`src/rtl/csd_pkg.sv`:
```
// Shared CSD definitions: digit codes and the decoder state encoding.
package csd_pkg;

    localparam logic [1:0] CSD_ZERO = 2'b00;
    localparam logic [1:0] CSD_POS  = 2'b01;
    localparam logic [1:0] CSD_NEG  = 2'b11;
    localparam logic [1:0] CSD_ILL  = 2'b10;

    typedef enum logic [1:0] {
        ST_IDLE = 2'b00,
        ST_RUN  = 2'b01,
        ST_DONE = 2'b10
    } csd_state_e;

    function automatic logic csd_nonzero(input logic [1:0] code);
        return (code == CSD_POS) || (code == CSD_NEG);
    endfunction

endpackage

```
`src/rtl/csd_digit_ram.sv`:
```
// N x 2-bit digit store: synchronous write, asynchronous read, out-of-range writes masked.
module csd_digit_ram
    import csd_pkg::*;
#(
    parameter int unsigned N  = 8,
    parameter int unsigned AW = 4
) (
    input  logic          clk_i,
    input  logic          we_i,
    input  logic [AW-1:0] waddr_i,
    input  logic [1:0]    wdata_i,
    input  logic [AW-1:0] raddr_i,
    output logic [1:0]    rdata_o
);

    localparam int unsigned IW    = (N > 1) ? $clog2(N) : 1;
    localparam logic [AW:0] Depth = (AW + 1)'(N);

    logic [1:0] mem_q [N];
    logic       wr_ok;
    logic       rd_ok;

    assign wr_ok = ({1'b0, waddr_i} < Depth);
    assign rd_ok = ({1'b0, raddr_i} < Depth);

    // No reset: stored digits survive a decoder reset.
    always_ff @(posedge clk_i) begin
        if (we_i && wr_ok) begin
            mem_q[waddr_i[IW-1:0]] <= wdata_i;
        end
    end

    assign rdata_o = rd_ok ? mem_q[raddr_i[IW-1:0]] : CSD_ZERO;

endmodule

```
`src/rtl/csd_to_bin_decoder.sv`:
```
// Rebuilds a two's-complement value from N stored CSD digits, MSB first (acc = 2*acc + d).
module csd_to_bin_decoder
    import csd_pkg::*;
#(
    parameter int unsigned N  = 8,
    parameter int unsigned AW = 4
) (
    input  logic          clk,
    input  logic          reset,
    input  logic          start,
    input  logic          weCsd,
    input  logic [AW-1:0] address,
    input  logic [1:0]    dataIn,
    output logic [N:0]    result,
    output logic          busy,
    output logic          done,
    output logic          notCanonical,
    output logic          illegalDigit
);

    csd_state_e    state_q, state_d;
    logic [AW-1:0] idx_q, idx_d;
    logic [N:0]    acc_q, acc_d;
    logic [N:0]    result_q, result_d;
    logic          prev_q, prev_d;
    logic          nc_q, nc_d;
    logic          ill_q, ill_d;

    logic [1:0]    rd_code;
    logic [N:0]    digit;
    logic          dig_nz;
    logic          dig_ill;
    logic          ram_we;

    assign ram_we = weCsd && (state_q != ST_RUN);

    csd_digit_ram #(
        .N  (N),
        .AW (AW)
    ) u_ram (
        .clk_i   (clk),
        .we_i    (ram_we),
        .waddr_i (address),
        .wdata_i (dataIn),
        .raddr_i (idx_q),
        .rdata_o (rd_code)
    );

    always_comb begin
        digit   = '0;
        dig_ill = 1'b0;
        dig_nz  = csd_nonzero(rd_code);
        unique case (rd_code)
            CSD_ZERO: digit = '0;
            CSD_POS:  digit = {{N{1'b0}}, 1'b1};
            CSD_NEG:  digit = '1;
            CSD_ILL:  dig_ill = 1'b1;
        endcase
    end

    always_comb begin
        state_d  = state_q;
        idx_d    = idx_q;
        acc_d    = acc_q;
        result_d = result_q;
        prev_d   = prev_q;
        nc_d     = nc_q;
        ill_d    = ill_q;
        unique case (state_q)
            ST_IDLE: begin
                if (start) begin
                    state_d = ST_RUN;
                    idx_d   = AW'(N - 1);
                    acc_d   = '0;
                    prev_d  = 1'b0;
                    nc_d    = 1'b0;
                    ill_d   = 1'b0;
                end
            end
            ST_RUN: begin
                acc_d  = {acc_q[N-1:0], 1'b0} + digit;
                nc_d   = nc_q | (dig_nz & prev_q);
                ill_d  = ill_q | dig_ill;
                prev_d = dig_nz;
                idx_d  = idx_q - AW'(1);
                if (idx_q == '0) begin
                    result_d = acc_d;
                    state_d  = ST_DONE;
                end
            end
            ST_DONE: begin
                // Holding start high must not retrigger; wait for it to drop.
                if (!start) begin
                    state_d = ST_IDLE;
                end
            end
            default: state_d = ST_IDLE;
        endcase
    end

    always_ff @(posedge clk) begin
        if (!reset) begin
            state_q  <= ST_IDLE;
            idx_q    <= '0;
            acc_q    <= '0;
            result_q <= '0;
            prev_q   <= 1'b0;
            nc_q     <= 1'b0;
            ill_q    <= 1'b0;
        end else begin
            state_q  <= state_d;
            idx_q    <= idx_d;
            acc_q    <= acc_d;
            result_q <= result_d;
            prev_q   <= prev_d;
            nc_q     <= nc_d;
            ill_q    <= ill_d;
        end
    end

    assign result       = result_q;
    assign busy         = (state_q == ST_RUN);
    assign done         = (state_q == ST_DONE);
    assign notCanonical = nc_q;
    assign illegalDigit = ill_q;

endmodule

```
`config.mk`:
```
export PLATFORM = ihp-sg13g2
export DESIGN_NAME = csd_to_bin_decoder
export DESIGN_NICKNAME = d
export VERILOG_FILES = /design/src/rtl/csd_pkg.sv /design/src/rtl/csd_digit_ram.sv /design/src/rtl/csd_to_bin_decoder.sv
export SDC_FILE = /design/constraint.sdc
export NUM_CORES = 1
export LEC_CHECK = 0
export BUFFER_PORTS_ARGS = -buffer_cell sg13g2_buf_4
export CAP_MARGIN = 20
export CORE_MARGIN = 22
export CORE_UTILIZATION = 45
export DETAILED_ROUTE_END_ITERATION = 16
export PLACE_DENSITY = 0.71
export SETUP_SLACK_MARGIN = 0.05
export SLEW_MARGIN = 40
export SYNTH_ARGS = -nofsm -noshare
export SYNTH_HDL_FRONTEND = slang
export SYNTH_HIERARCHICAL = 1
export SYNTH_SLANG_ARGS = --single-unit
```
`constraint.sdc`:
```
create_clock -name clk -period 1.45 [get_ports clk]
set_input_delay 0.145 -clock clk [delete_from_list [all_inputs] [get_ports clk]]
set_output_delay 0.145 -clock clk [all_outputs]
set_load 0.05 [all_outputs]
```
`ihp-sg13g2_excerpts/config.mk`:
```
# Some lines of ihp-sg13g2/config.mk
# A value set with ?= is a default, which the design's own settings replace.
export DONT_USE_CELLS += \
sg13g2_lgcp_1 \
sg13g2_sighold \
sg13g2_slgcp_1 \
sg13g2_dfrbp_2
export MIN_ROUTING_LAYER    ?= Metal2
export MAX_ROUTING_LAYER    ?= Metal5
```
`ihp-sg13g2_excerpts/tech.lef`:
```
# Some lines of ihp-sg13g2/lef/sg13g2_tech.lef
LAYER Metal1
  TYPE ROUTING ;
  DIRECTION HORIZONTAL ;
  PITCH 0.42 ;
  WIDTH 0.16 ;
END Metal1
LAYER Metal2
  TYPE ROUTING ;
  DIRECTION VERTICAL ;
  PITCH 0.48 ;
  WIDTH 0.20 ;
END Metal2
LAYER Metal3
  TYPE ROUTING ;
  DIRECTION HORIZONTAL ;
  PITCH 0.42 ;
  WIDTH 0.20 ;
END Metal3
LAYER Metal4
  TYPE ROUTING ;
  DIRECTION VERTICAL ;
  PITCH 0.48 ;
  WIDTH 0.20 ;
END Metal4
LAYER Metal5
  TYPE ROUTING ;
  DIRECTION HORIZONTAL ;
  PITCH 0.42 ;
  WIDTH 0.20 ;
END Metal5
# Some lines of ihp-sg13g2/lef/sg13g2_stdcell.lef
SITE CoreSite
  CLASS CORE ;
  SIZE 0.48 BY 3.78 ;
END CoreSite
```
`ihp-sg13g2_excerpts/setRC.tcl`:
```
# Some lines of ihp-sg13g2/setRC.tcl
# kohm/um and pF/um, for estimates until the routed wires are extracted.
set_layer_rc -layer Metal2 -resistance 2.53519E-03 -capacitance 1.69121E-04
set_layer_rc -layer Metal3 -resistance 1.54329E-03 -capacitance 1.82832E-04
set_layer_rc -layer Metal4 -resistance 6.31424E-04 -capacitance 1.66454E-04
set_layer_rc -layer Metal5 -resistance 6.84051E-04 -capacitance 8.57431E-05
set_wire_rc -signal -resistance 2.07259E-03 -capacitance 1.73072E-04
set_wire_rc -clock -resistance 2.48603E-03 -capacitance 1.44812E-04
```
`ihp-sg13g2_excerpts/cells.lib`:
```
/* An excerpt, not the whole library; the values are those that the flow read. Cells: for some kinds
   of gate, the type with the most instances after synthesis (run 1). Some cells of the worst setup
   path after synthesis (run 1) are included. Some of that path's arcs have their delay table, with
   only the index points near the path's slews and loads. Where several tables fit an arc's edges,
   the slowest sets its delay; tables that set no delay on this path are left out. Everything else
   is left out. */
/* ihp-sg13g2/lib/sg13g2_stdcell_typ_1p20V_25C.lib */
library (sg13g2_stdcell_typ_1p20V_25C) {
  delay_model : table_lookup;
  capacitive_load_unit (1,pf);
  leakage_power_unit : "1pW";
  time_unit : "1ns";
  voltage_unit : "1V";
  input_threshold_pct_fall : 50;
  input_threshold_pct_rise : 50;
  nom_temperature : 25;
  nom_voltage : 1.2;
  output_threshold_pct_fall : 50;
  output_threshold_pct_rise : 50;
  slew_lower_threshold_pct_fall : 20;
  slew_lower_threshold_pct_rise : 20;
  slew_upper_threshold_pct_fall : 80;
  slew_upper_threshold_pct_rise : 80;
  operating_conditions (sg13g2_stdcell_typ_1p20V_25C) {
    process : 1;
    temperature : 25;
    voltage : 1.2;
  }
  lu_table_template (TIMING_DELAY_7x7ds1) {
    variable_1 : input_net_transition;
    variable_2 : total_output_net_capacitance;
  }
  cell (sg13g2_a21oi_1) {
    area : 9.072;
    cell_leakage_power : 114.477;
    pin (Y) {
      direction : "output";
      function : "!((A1*A2)+B1)";
      timing () {
        related_pin : "A2";
        timing_sense : negative_unate;
        timing_type : combinational;
        cell_rise (TIMING_DELAY_7x7ds1) {
          index_1 ("0.0186, 0.0966");
          index_2 ("0.001, 0.0234");
          values ( \
            "0.0549455, 0.186451", \
            "0.0831245, 0.219637" \
          );
        }
      }
    }
    pin (A1) {
      direction : "input";
      capacitance : 0.00301392;
      rise_capacitance : 0.00298592;
      fall_capacitance : 0.00304192;
    }
    pin (A2) {
      direction : "input";
      capacitance : 0.00304949;
      rise_capacitance : 0.00309582;
      fall_capacitance : 0.00300316;
    }
    pin (B1) {
      direction : "input";
      capacitance : 0.00287829;
      rise_capacitance : 0.0029488;
      fall_capacitance : 0.00280779;
    }
  }
  cell (sg13g2_buf_4) {
    area : 14.5152;
    pin (X) {
      direction : "output";
      function : "A";
      timing () {
        related_pin : "A";
        timing_sense : positive_unate;
        timing_type : combinational;
        cell_rise (TIMING_DELAY_7x7ds1) {
          index_1 ("0.0186, 0.0966, 0.174");
          index_2 ("0.001, 0.0936");
          values ( \
            "0.0708627, 0.146472", \
            "0.112562, 0.189354", \
            "0.142069, 0.221334" \
          );
        }
      }
    }
    pin (A) {
      direction : "input";
      capacitance : 0.00370215;
      rise_capacitance : 0.0038592;
      fall_capacitance : 0.00354511;
    }
  }
  cell (sg13g2_dfrbpq_1) {
    area : 48.9888;
    cell_leakage_power : 510.516;
    pin (Q) {
      direction : "output";
      function : "IQ";
    }
    pin (CLK) {
      direction : "input";
      capacitance : 0.00276968;
      rise_capacitance : 0.00296935;
      fall_capacitance : 0.00253673;
    }
    pin (D) {
      direction : "input";
      capacitance : 0.00141962;
      rise_capacitance : 0.00140953;
      fall_capacitance : 0.00142972;
    }
    pin (RESET_B) {
      direction : "input";
      capacitance : 0.00508666;
      rise_capacitance : 0.00509659;
      fall_capacitance : 0.00507838;
    }
    ff (IQ,IQN) {
      clear : "RESET_B'";
      clocked_on : "CLK";
      next_state : "D";
    }
  }
  cell (sg13g2_mux2_1) {
    area : 18.144;
    cell_leakage_power : 246.339;
    pin (X) {
      direction : "output";
      function : "(!S*A0)+(S*A1)";
    }
    pin (A0) {
      direction : "input";
      capacitance : 0.00278055;
      rise_capacitance : 0.00282301;
      fall_capacitance : 0.00273808;
    }
    pin (A1) {
      direction : "input";
      capacitance : 0.00288461;
      rise_capacitance : 0.0029269;
      fall_capacitance : 0.00284232;
    }
    pin (S) {
      direction : "input";
      capacitance : 0.00505031;
      rise_capacitance : 0.00509659;
      fall_capacitance : 0.00500403;
    }
  }
  cell (sg13g2_mux4_1) {
    area : 38.1024;
    pin (X) {
      direction : "output";
      function : "(A0*(!S0*!S1))+(A1*(S0*!S1))+(A2*(!S0*S1))+(A3*(S0*S1))";
      timing () {
        related_pin : "S0";
        timing_sense : positive_unate;
        timing_type : combinational;
        when : "(!A2 * A3 * S1)";
        cell_rise (TIMING_DELAY_7x7ds1) {
          index_1 ("0.0186, 0.0966");
          index_2 ("0.001, 0.0234");
          values ( \
            "0.120473, 0.201212", \
            "0.158619, 0.239544" \
          );
        }
      }
    }
    pin (A0) {
      direction : "input";
      capacitance : 0.0027824;
      rise_capacitance : 0.00282588;
      fall_capacitance : 0.00273892;
    }
    pin (A1) {
      direction : "input";
      capacitance : 0.00275974;
      rise_capacitance : 0.00280055;
      fall_capacitance : 0.00271894;
    }
    pin (A2) {
      direction : "input";
      capacitance : 0.00278105;
      rise_capacitance : 0.0028228;
      fall_capacitance : 0.0027393;
    }
    pin (A3) {
      direction : "input";
      capacitance : 0.00284281;
      rise_capacitance : 0.00288339;
      fall_capacitance : 0.00280222;
    }
    pin (S0) {
      direction : "input";
      capacitance : 0.00824878;
      rise_capacitance : 0.00983066;
      fall_capacitance : 0.0066669;
    }
    pin (S1) {
      direction : "input";
      capacitance : 0.00501805;
      rise_capacitance : 0.0050733;
      fall_capacitance : 0.0049628;
    }
  }
  cell (sg13g2_nand2_1) {
    area : 7.2576;
    pin (Y) {
      direction : "output";
      function : "!(A*B)";
      timing () {
        related_pin : "B";
        timing_sense : negative_unate;
        timing_type : combinational;
        cell_fall (TIMING_DELAY_7x7ds1) {
          index_1 ("0.0186, 0.0966");
          index_2 ("0.001, 0.0234");
          values ( \
            "0.0350609, 0.128175", \
            "0.0596944, 0.16506" \
          );
        }
      }
    }
    pin (A) {
      direction : "input";
      capacitance : 0.00288593;
      rise_capacitance : 0.00292764;
      fall_capacitance : 0.00284422;
    }
    pin (B) {
      direction : "input";
      capacitance : 0.00297812;
      rise_capacitance : 0.00309603;
      fall_capacitance : 0.0028602;
    }
  }
  cell (sg13g2_nor2_1) {
    area : 7.2576;
    cell_leakage_power : 82.9235;
    pin (Y) {
      direction : "output";
      function : "!(A+B)";
    }
    pin (A) {
      direction : "input";
      capacitance : 0.00304068;
      rise_capacitance : 0.00301218;
      fall_capacitance : 0.00306918;
    }
    pin (B) {
      direction : "input";
      capacitance : 0.00291906;
      rise_capacitance : 0.00299277;
      fall_capacitance : 0.00284534;
    }
  }
  cell (sg13g2_o21ai_1) {
    area : 9.072;
    cell_leakage_power : 126.64;
    pin (Y) {
      direction : "output";
      function : "!((A1+A2)*B1)";
      timing () {
        related_pin : "A2";
        timing_sense : negative_unate;
        timing_type : combinational;
        cell_rise (TIMING_DELAY_7x7ds1) {
          index_1 ("0.0186, 0.0966");
          index_2 ("0.001, 0.0234");
          values ( \
            "0.0584838, 0.216364", \
            "0.0878974, 0.251992" \
          );
        }
      }
    }
    pin (A1) {
      direction : "input";
      capacitance : 0.00337155;
      rise_capacitance : 0.00346418;
      fall_capacitance : 0.00327892;
    }
    pin (A2) {
      direction : "input";
      capacitance : 0.0033406;
      rise_capacitance : 0.00352754;
      fall_capacitance : 0.00315366;
    }
    pin (B1) {
      direction : "input";
      capacitance : 0.00320963;
      rise_capacitance : 0.00329962;
      fall_capacitance : 0.00311964;
    }
  }
  cell (sg13g2_or4_1) {
    area : 14.5152;
    pin (X) {
      direction : "output";
      function : "(A+B+C+D)";
      timing () {
        related_pin : "D";
        timing_sense : positive_unate;
        timing_type : combinational;
        cell_fall (TIMING_DELAY_7x7ds1) {
          index_1 ("0.174, 0.3294");
          index_2 ("0.001, 0.0234, 0.039");
          values ( \
            "0.190548, 0.278023, 0.319844", \
            "0.228767, 0.317814, 0.359922" \
          );
        }
      }
    }
    pin (A) {
      direction : "input";
      capacitance : 0.00258785;
      rise_capacitance : 0.00260102;
      fall_capacitance : 0.00257468;
    }
    pin (B) {
      direction : "input";
      capacitance : 0.00249715;
      rise_capacitance : 0.00253225;
      fall_capacitance : 0.00246206;
    }
    pin (C) {
      direction : "input";
      capacitance : 0.00246439;
      rise_capacitance : 0.00251537;
      fall_capacitance : 0.00241342;
    }
    pin (D) {
      direction : "input";
      capacitance : 0.00238229;
      rise_capacitance : 0.00248657;
      fall_capacitance : 0.00227801;
    }
  }
}
```
The excerpt's cells in the synthesized netlist (run 1)
- cells by type (cell type ; number ; area of all instances (µm²)):
    dfrbpq_1 ; 41 ; 2008.5
    a21oi_1 ; 21 ; 190.5
    nor2_1 ; 15 ; 108.9
    o21ai_1 ; 12 ; 108.9
    mux2_1 ; 11 ; 199.6
    nand2_1 ; 10 ; 72.6
    mux4_1 ; 4 ; 152.4
    or4_1 ; 2 ; 29.0
    buf_4 ; 1 ; 14.5
    types not in the excerpt (22) ; 69 ; 780.0
    total ; 186 ; 3664.9

Slew, load and delay along the worst setup path after synthesis (run 1)
No wires, ideal clock.
- kind: reg-to-reg
- clock arrival at the launching flip-flop: 0.0000 ns
- arcs (cell type ; pins ; edges ; input transition (ns) ; fanout ; load (pF) ; arc delay (ns)):
    dfrbpq_1 ; CLK to Q ; rise to rise ; 0.0000 ; 6 ; 0.0210 ; 0.2054
    buf_4 ; A to X ; rise to rise ; 0.0938 ; 4 ; 0.0393 ; 0.1428
    mux4_1 ; S0 to X ; rise to rise ; 0.0577 ; 1 ; 0.0031 ; 0.1472
    nand2_1 ; B to Y ; rise to fall ; 0.0365 ; 1 ; 0.0030 ; 0.0493
    a21oi_1 ; A2 to Y ; fall to rise ; 0.0470 ; 5 ; 0.0141 ; 0.1432
    nand3b_1 ; B to Y ; rise to fall ; 0.1443 ; 5 ; 0.0215 ; 0.2318
    or4_1 ; D to X ; fall to fall ; 0.2062 ; 2 ; 0.0082 ; 0.2267
    o21ai_1 ; A2 to Y ; fall to rise ; 0.0610 ; 2 ; 0.0059 ; 0.1098
    a221oi_1 ; B1 to Y ; rise to fall ; 0.0994 ; 1 ; 0.0014 ; 0.0800
- arrival: 1.3361 ns
- data required time: 1.3158 ns
- path slack: -0.0204 ns

==> results of run 1 <==
[synth_stat cells, drive strengths merged]
master	instances
xor2	2
nor3	8
nand3	2
a21o	1
or3	1
o21ai	12
tiehi	2
nor2	15
nand3b	3
nand2	10
nor2b	3
or2	1
or4	2
a21oi	21
a221oi	2
mux2	17
and2	6
dfrbpq	41
inv	4
a22oi	4
xnor2	4
buf	7
nand2b	11
nor4	3
mux4	4
[power by group]
group	internal, mW	total [mW]	switching (mW)
Clock	0.242	0.501	0.259
Combinational	0.242	0.456	0.214
Sequential	1.73	1.81	0.0750
[cell type report]
class	count	area [um^2]	area share, %
inverters	4	21.8	0.481
tie cells	41	298	6.57
flip-flops and latches	41	2010	44.4
repair buffers	40	455	10.1
multi-input cells	132	1580	34.8
clock inverters	7	38.1	0.841
clock buffers	9	131	2.88
[cells by family after synthesis]
group | count (synthesis) | share of synthesized area (%)
muxes | 21 | 12.9
buffers and inverters | 11 | 2.33
and+or+nand+nor | 65 | 16.7
other | 2 | 0.396
DFF | 41 | 54.8
xor gates and xnor gates | 6 | 2.38
AOI/OAI and AO/OA | 40 | 10.5
[metal layers]
metal   wire length (um)  part of all wire (%)
Metal3              2530                    43
Metal4                52                  0.89
Metal2              3250                    56
Metal5                 0                     0
[timing repair]
item	4_1_cts	5_1_grt
gates resized for setup	0	4
setup buffers	0	4
endpoints found under the setup margin	0	11
[how the worst max path moves through the flow]
stage,from,to,slack [ns],depth (start not counted)
2_1_floorplan,idx_q[0],acc_q[6],0.05,8
3_3_place_gp,idx_q[0],result[7],0.13,8
3_5_place_dp,idx_q[0],result[7],0.09,8
4_1_cts,idx_q[0],result[7],0.08,8
5_1_grt,idx_q[0],acc_q[7],0.04,8
6_report,idx_q[0],acc_q[3],0.12,9
[worst reg2reg max path: stages (launching register included)]
cell and delay (ns):
dfrbpq_2 0.22, mux4_1 0.22, nand2_2 0.06, a21oi_2 0.09, nand3b_1 0.14, buf_2 0.13, nor3_2 0.12, buf_2 0.11
o21ai_1 0.06, a21oi_1 0.07
[sequential cells by signal, summed over array words and instances (netlist names)]
register / count
acc_q: 8
idx_q: 4
illegalDigit: 1
notCanonical: 1
result: 9
state_q: 2
u_ram/mem_q: 16
==> metrics.md, run 1 <==
| Metric | Value |
|---|---|
| Outcome | finished, final reports clean |
| CTS buffer count | 9 |
| Post-Synthesis Cells | 186 |
| ANT nets after route | 0 |
| Nature of the critical path endpoint | flop |
| Setup_tns | 0 ns |
| RR Endpoint | acc_q[3] |
| Global-route Metal3 utilization | 7.54% |
| Kind of critical path | reg2reg |
| R2R Setup Slk | 0.12 ns |
| Most frequent cells in the layout | 41 x tiehi, 40 x dfrbpq_1, 31 x buf_4 |
| Nets@finish | roughly 280 |
| MaxCap Viol Count | 0 |
| Die height | 134 um |
| R2R Path Start | idx_q[0] |
| Floorplan die width | around 130 um |
| Critical Path AT | 1.44 ns |
| WHS Endpoint | state_q[1] |
| Hold depth | 3 |
| CP max FO | 5 |
| Fill count | roughly 420 |
| Initial Utilization | 47.0% |
| DRT iter0 DRCs | 79 |
| Metal2 GRT Util | 13.2% |
| Worst Max-Slew Pin Slew | 0.232 ns |
| Syn Area/Cell | 19.7 um^2 |
| # rows | 23 |
| Max Buffers Root-to-Sink | 2 |
| Initial antenna violation count | 0 |
| Startpoint type of the worst setup path | flop |
| First-pass GRT wire length | 9810 um |
| Routed length per instance | 21.3 um |
| Clock latency at the later pin of the worst-skew pair | 0.23 ns |
| Layout cell share with drive strength beyond 1 | roughly 18% |
| # setup viols final | 0 |
| Area Growth Syn to Fin | 23.6% |
| Number of H-tree levels | 3 |
| Data required, critical path | 1.55 ns |
| Pins over their fanout limit | 0 |
| PwrDens | 611 nW/um^2 |
| Fin util | about three fifths |
| Max_slew headroom | 90.7% |
| Routed vias | about 1,500 |
| DR pass1 iterations | 4 |
| Hold Crit Start | start |
| Crit path max-delay family | simple AND/OR/NAND/NOR gates |
| Fmax | 750 MHz |
| CP peak stage delay | 0.22 ns |
| CTS Hold Bufs | 0 |
| Placed Cells | 254 |
| Finished Layout Cells | around 270 |
| Reg2reg path depth | 9 |
| Post-synth top area share | 54.8% |
| Hold crit path type | in2reg |
| CTS tree | done |
| Mapped Area | 3670 um^2 |
| Final Cycle Share | 92.0% |
| Worst path bufs/invs | 2 |
| Clk sinks | 41 |
| Largest cells by area after synthesis | dfrbpq_1 55%, mux2_1 5.4%, a21oi_1 5.2%, mux4_1 4.2%, mux2_2 3.3% |
| RSZ-0062 raised after global routing | yes |
| GR peak layer | Metal2 |
| YS warnings | 4 |
| Tot Pwr | between 2 and 3 mW |
| DR DRC count | 0 |
| Final Cell Area | around 4500 um^2 |
| ANT cells | 0 |
| Cell variety after synth | 31 |
| CORE AREA | roughly 8000 um^2 |
| Pre-CTS setup slack | slightly above 0.09 ns |
| LEAKAGE | approximately 230 nW |
| Die area | 18,000 um^2 |
| Cell mode on critical path | buf_2 |
| Largest net degree at the start of global routing | 9 |
| Post-synthesis sequential area ratio | 54.8% |
| GRT Total Usage | 5.00% |
| Slew Viols, Final | 0 |
| Worst-path cell chain | mux4_1 > nand2_2 > a21oi_2 > nand3b_1 > buf_2 > nor3_2 > buf_2 > o21ai_1 > a21oi_1 |
| Vias in the first global route | about 1,700 |
| Clock-pin slew on the worst setup and hold paths | 0.05 ns |
| #FFs+latches synth | between 40 and 50 |
| Clock skew | about 0.0072 ns |
| Overflow after GRT | 0 |
| Final GP Congestion | roughly 0.49 |
| Peak supply drop | 3.08 mV |
| Hold Fails Final Rpt | 0 |
| Fin Hold WS | 0.108 ns |
| Worst path slowest cell | dfrbpq_2 |
| Clock root buffer master | buf_4 |
| Top Ports | 23 |
| # Taps | 0 |
| Largest area contributor in the netlist | dfrbpq_1 |
| GR Layer Usage Metal4 | 0% |
| I/O Buffers | 22 |
| Placed cell area | 4310 um^2 |
| DPL Wire Length | 4670 um |
| Final worst slack | 0.116 ns |
| Final Critical Period | 1.33 ns |
| DR vias/cell | 5.44 |
| WL final | 5830 um |
| Commonest non-fill, non-tap cell in the layout | tiehi |
Note: power is estimated with default switching activity, not from simulation.
==> run 2, diff against run 1 <==
--- a/config.mk
+++ b/config.mk
@@ -5,7 +5,7 @@
 export SDC_FILE = /design/constraint.sdc
 export NUM_CORES = 1
 export LEC_CHECK = 0
-export BUFFER_PORTS_ARGS = -buffer_cell sg13g2_buf_4
+export BUFFER_PORTS_ARGS = -buffer_cell sg13g2_buf_2
 export CAP_MARGIN = 20
 export CORE_MARGIN = 22
 export CORE_UTILIZATION = 45
==> run 2 against run 1 <==
Wire length increased by 2.3%. Design area down 3.0%. Critical endpoint is now acc_q[6]. Register-to-register slack worse by 0.03 ns. Sequential cell count stayed put. Cell count decreased by 0.73%. Sequential share of layout area up 1.4 points. Clock-buffer cell count unchanged. Highest routed layer unchanged. Worst hold slack improved by 0.042 ns. Total power down 0.47%. Via count rose by 0.54%.
==> metrics.md, run 2 (synthesis gave the netlist of run 1 again) <==
| Metric | Value |
|---|---|
| Outcome | finished, final reports clean |
| Max Buffers Root-to-Sink | 2 |
| Hold crit path type | in2reg |
| Routed length per instance | 21.9 um |
| Clk sinks | 41 |
| Clock skew | ~0.0032 ns |
| Vias in the first global route | 1,604 |
| Final GP Congestion | 0.489 |
| Area Growth Syn to Fin | 19.9% |
| # setup viols final | 0 |
| CTS buffer count | 9 |
| ANT cells | 0 |
| Kind of critical path | reg2reg |
| Placed cell area | 4190 um^2 |
| DRT iter0 DRCs | 72 |
| CTS tree | done |
| Clock latency at the later pin of the worst-skew pair | between 0.2 and 0.25 ns |
| Initial antenna violation count | 0 |
| Data required, critical path | 1.54 ns |
| Clock root buffer master | buf_4 |
| Max reg flops | 16 |
| Number of H-tree levels | 3 |
| GRT Total Usage | 4.82% |
| Fill count | 429 |
| Worst path slowest cell | dfrbpq_2 |
| CORE AREA | 7800 um^2 |
| Final Critical Period | 1.36 ns |
| Routed vias | 1,499 |
| RSZ-0062 raised after global routing | yes |
| First-pass GRT wire length | 9560 um |
| # rows | 23 |
| Die area | 18,000 um^2 |
| DR DRC count | 0 |
| Pre-CTS setup slack | 0.0525 ns |
| Top Ports | 23 |
| Most frequent cells in the layout | 41 x tiehi, 40 x dfrbpq_1, 26 x buf_2 |
| Worst Max-Slew Pin Slew | ~0.22 ns |
| # Taps | 0 |
| I/O Buffers | 22 |
| Nets@finish | 277 |
| LEAKAGE | 233 nW |
| Clock-pin slew on the worst setup and hold paths | 0.05 ns |
| DR vias/cell | 5.51 |
| Hold Fails Final Rpt | 0 |
| Fin util | 56.3% |
| CP max FO | 5 |
| Commonest non-fill, non-tap cell in the layout | tiehi |
| Pins over their fanout limit | 0 |
| Layout cell share with drive strength beyond 1 | a little under a fifth |
| CP peak stage delay | 0.22 ns |
| ANT nets after route | 0 |
| Final Cell Area | 4390 um^2 |
| Worst path bufs/invs | 1 |
| Final worst slack | 0.0854 ns |
| Peak supply drop | 2.90 mV |
| MaxCap Viol Count | 0 |
| Startpoint type of the worst setup path | flop |
| Die height | 134 um |
| Nature of the critical path endpoint | flop |
| PwrDens | between 600 and 700 nW/um^2 |
| Initial Utilization | 47.0% |
| Fmax | 733 MHz |
| Slew Viols, Final | 0 |
| DR pass1 iterations | 4 |
| Crit path max-delay family | simple AND/OR/NAND/NOR gates |
| Critical Path AT | 1.46 ns |
| Overflow after GRT | 0 |
| Largest net degree at the start of global routing | 9 |
| Max_slew headroom | 91.3% |
| Worst-path cell chain | mux4_1 > nand2b_1 > a21oi_2 > nand3b_1 > buf_1 > or4_1 > o21ai_1 > a221oi_1 |
| Floorplan die width | ~130 um |
| WL final | 5970 um |
| DPL Wire Length | 4640 um |
| Final Cycle Share | 94.1% |
run 2: cell count changes in the layout (fill, tap and decap cells not counted):
cell / delta
nand2_2: -1
nand2_1: +1
buf_2: +23
buf_4: -22
buf_1: -3
run 2: layout make-up:
cell class	count	area, um^2	area share, %
Multi-Input combinational cell	132	1570	35.8
Tie cell	41	298	6.77
Clock buffer	9	131	2.97
Clock inverter	7	38.1	0.867
Timing Repair Buffer	38	323	7.35
Sequential cell	41	2010	45.7
Inverter	4	21.8	0.495
run 2: routing by layer:
| layer | GRT usage [%] | up-vias | share of wire [%] | wire [um] |
|---|---|---|---|---|
| Metal1 | - | 820 | - | - |
| Metal2 | 12.8 | 662 | 57 | 3400 |
| Metal3 | 7.24 | 17 | 42 | 2520 |
| Metal4 | 0 | 0 | 0.89 | 53 |
| Metal5 | 0 | - | 0 | 0 |
run 2: timing repair:
| item | 4_1_cts | 5_1_grt |
|---|---|---|
| endpoints found under the hold margin | 0 | 0 |
| resized for setup | 0 | 3 |
| hold buffers | 0 | 0 |
| pin swaps | 1 | 6 |
| setup buffers | 1 | 2 |
| endpoints found under the setup margin | 1 | 11 |
run 2: worst min-delay path, stage by stage:
cell and delay (ns):
buf_2 0.08, a21oi_1 0.08, nor2_1 0.04
run 2: power breakdown:
part | switching, mW | internal [mW]
sequential | 0.0750 | 1.73
combinational | 0.213 | 0.227
clock | 0.262 | 0.243
total | 0.550 | 2.20
run 2: path summary, 6_finish.rpt:
check,start,endpoint,slack [ns],cells after the start
max,idx_q[0],acc_q[6],0.09,8
min,start,state_q[1],0.15,3
max reg2reg,idx_q[0],acc_q[6],0.09,8
min reg2reg,illegalDigit,illegalDigit,0.30,2
run 2: stage by stage:
| step | total power [mW] | instances | TNS [ns] | hold WS (ns) |
|---|---|---|---|---|
| finish | 2.75 | 272 | 0 | 0.150 |
| global route | 2.86 | 272 | -0.00278 | 0.158 |
| CTS | 2.76 | 270 | 0 | 0.143 |
| detailed placement | 2.25 | 253 | 0 | 0.294 |
| global placement | 2.25 | 253 | 0 | 0.283 |
| floorplan | 2.14 | 225 | 0 | 0.264 |
==> run 3, diff against run 2 <==
==> constraint.sdc (replaced) <==
create_clock -name clk -period 1.14 [get_ports clk]
set_input_delay 0.114 -clock clk [delete_from_list [all_inputs] [get_ports clk]]
set_output_delay 0.114 -clock clk [all_outputs]
set_load 0.05 [all_outputs]
==> run 3 against run 2 <==
The flow now finishes with violations (negative setup slack). Utilization up 4.6 points. First-iteration DRC count rose by 110%. Design area up 8.1%. Wire length increased by 9.3%. Total power rose by 33%. Cell count increased by 11%. Via count grew 7.5%. Maximum frequency decreased by 1.1%. Worst hold slack got worse by 0.049 ns. Setup slack worse by 0.32 ns. Critical endpoint is now result[8]. Highest routed layer unchanged.
==> metrics.md, run 3 (synthesis gave the netlist of run 1 again) <==
| Metric | Value |
|---|---|
| Metal4 wire len | about 240 um |
| Largest net degree at the start of global routing | 9 |
| Worst Max-Slew Pin Slew | 0.189 ns |
| Area Growth Syn to Fin | 29.6% |
| Fmax | slightly above 700 MHz |
| First-pass GRT wire length | 10,200 um |
| Commonest non-fill, non-tap cell in the layout | tiehi |
| Final Cycle Share | 121% |
| Outcome | finished with violations |
| Initial Utilization | between 40 and 50% |
| Setup_tns | -2.55 ns |
| DPL Wire Length | 5020 um |
| LEAKAGE | 212 nW |
| Vias in the first global route | 1,673 |
| RSZ-0062 raised after global routing | yes |
| # setup viols final | 16 |
| CTS tree | done |
| Die area | 18,000 um^2 |
| Final Critical Period | 1.38 ns |
| CP max FO | 5 |
| Final GP Congestion | about 0.5 |
| Top Ports | 23 |
| Max reg flops | 16 |
| Wire length on Metal2 | 3730 um |
| Max_slew headroom | 92.5% |
| Floorplan die width | 134 um |
| Data required, critical path | roughly 1.3 ns |
| Clk sinks | 41 |
| MaxCap Viol Count | 0 |
| Clock skew | about 0.0061 ns |
| # Taps | 0 |
| Clock-pin slew on the worst setup and hold paths | 0.05 ns |
| Nets@finish | 308 |
| Nature of the critical path endpoint | flop |
| Layout cell share with drive strength beyond 1 | 22.4% |
| Slew Viols, Final | 0 |
| Pre-CTS setup slack | -0.208 ns |
| Violated checks | negative setup slack |
| Most frequent cells in the layout | 41 x tiehi, 39 x dfrbpq_1, 36 x buf_1 |
| PwrDens | 768 nW/um^2 |
| I/O Buffers | 22 |
| DR DRC count | 0 |
| DRT iter0 DRCs | 149 |
| ANT nets after route | 0 |
| Hold Fails Final Rpt | 0 |
| Die height | 134 um |
| Pins over their fanout limit | 0 |
| CORE AREA | 7800 um^2 |
| Hold crit path type | in2reg |
| Metal3 wire len | 2550 um |
| Max Buffers Root-to-Sink | 2 |
| DR pass1 iterations | 4 |
| Routed vias | 1,611 |
| # rows | 23 |
| Clock latency at the later pin of the worst-skew pair | 0.23 ns |
| CTS Hold Bufs | 0 |
| Routed length per instance | 21.5 um |
| Overflow after GRT | 0 |
| GRT Total Usage | between 5 and 6% |
| Clock root buffer master | buf_4 |
| DR vias/cell | 5.32 |
| WL final | 6530 um |
| CTS buffer count | 9 |
| Kind of critical path | reg2reg |
| Initial antenna violation count | 0 |
| Peak supply drop | 5.12 mV |
| Number of H-tree levels | 3 |
| Startpoint type of the worst setup path | flop |
| Final worst slack | -0.239 ns |
| Critical Path AT | 1.49 ns |
| ANT cells | 0 |
==> run 3: path summary, 6_finish.rpt <==
check               startpoint      endpoint  slack [ns]  cells past startpoint
setup reg to reg      idx_q[0]     result[8]       -0.24                      9
hold reg to reg   illegalDigit  illegalDigit        0.29                      2
setup / recovery      idx_q[0]     result[8]       -0.24                      9
hold / removal           start    state_q[1]        0.10                      3
==> run 3: cell type report <==
cell class                      instances  area (um^2)
Fill cell                             424         3050
Tie cell                               41          298
Clock inverter                          7         38.1
Multi-Input combinational cell        132         1610
Clock buffer                            9          131
Inverter                                4         23.6
Sequential cell                        41         2010
Timing Repair Buffer                   69          639
==> run 3: what timing repair did <==
item                       CTS  global route
setup buffers                6             4
pin swaps                    7             8
setup endpoints to repair   25            34
gates resized for setup     13            11
==> run 3: stage by stage <==
step | power [mW] | instance area (um^2) | hold slack [ns] | utilization, % | instances
after detailed placement | 2.95 | 4400 | 0.281 | 56.4 | 277
after global placement | 2.94 | 4400 | 0.276 | 56.4 | 277
after floorplan | 2.72 | 3970 | 0.233 | - | 225
final | 3.65 | 4750 | 0.102 | 60.9 | 303
after global routing | 3.81 | 4750 | 0.101 | 60.9 | 303
after CTS | 3.64 | 4680 | 0.0871 | 59.9 | 299
==> run 3: worst max-delay path, stage by stage, from the launching register on <==
cell and delay, ns:
dfrbpq_2 0.22, mux4_1 0.21, nand2b_1 0.08, a21oi_2 0.08, nand3b_1 0.14, buf_1 0.10
buf_1 0.06, nor4_1 0.16, xnor2_1 0.13, a21oi_1 0.08
==> run 3: layer usage <==
metal   track usage [%]  vias up  part of all wire [%]
Metal1                -      890                     -
Metal5                0        -                     0
Metal3             7.06       43                    39
Metal4           0.0530        0                   3.6
Metal2             14.8      678                    57
==> run 3: report_power, final <==
group	total, mW	internal [mW]	switching [mW]
Sequential	2.29	2.21	0.0883
Combinational	0.707	0.387	0.320
Clock	0.647	0.308	0.339
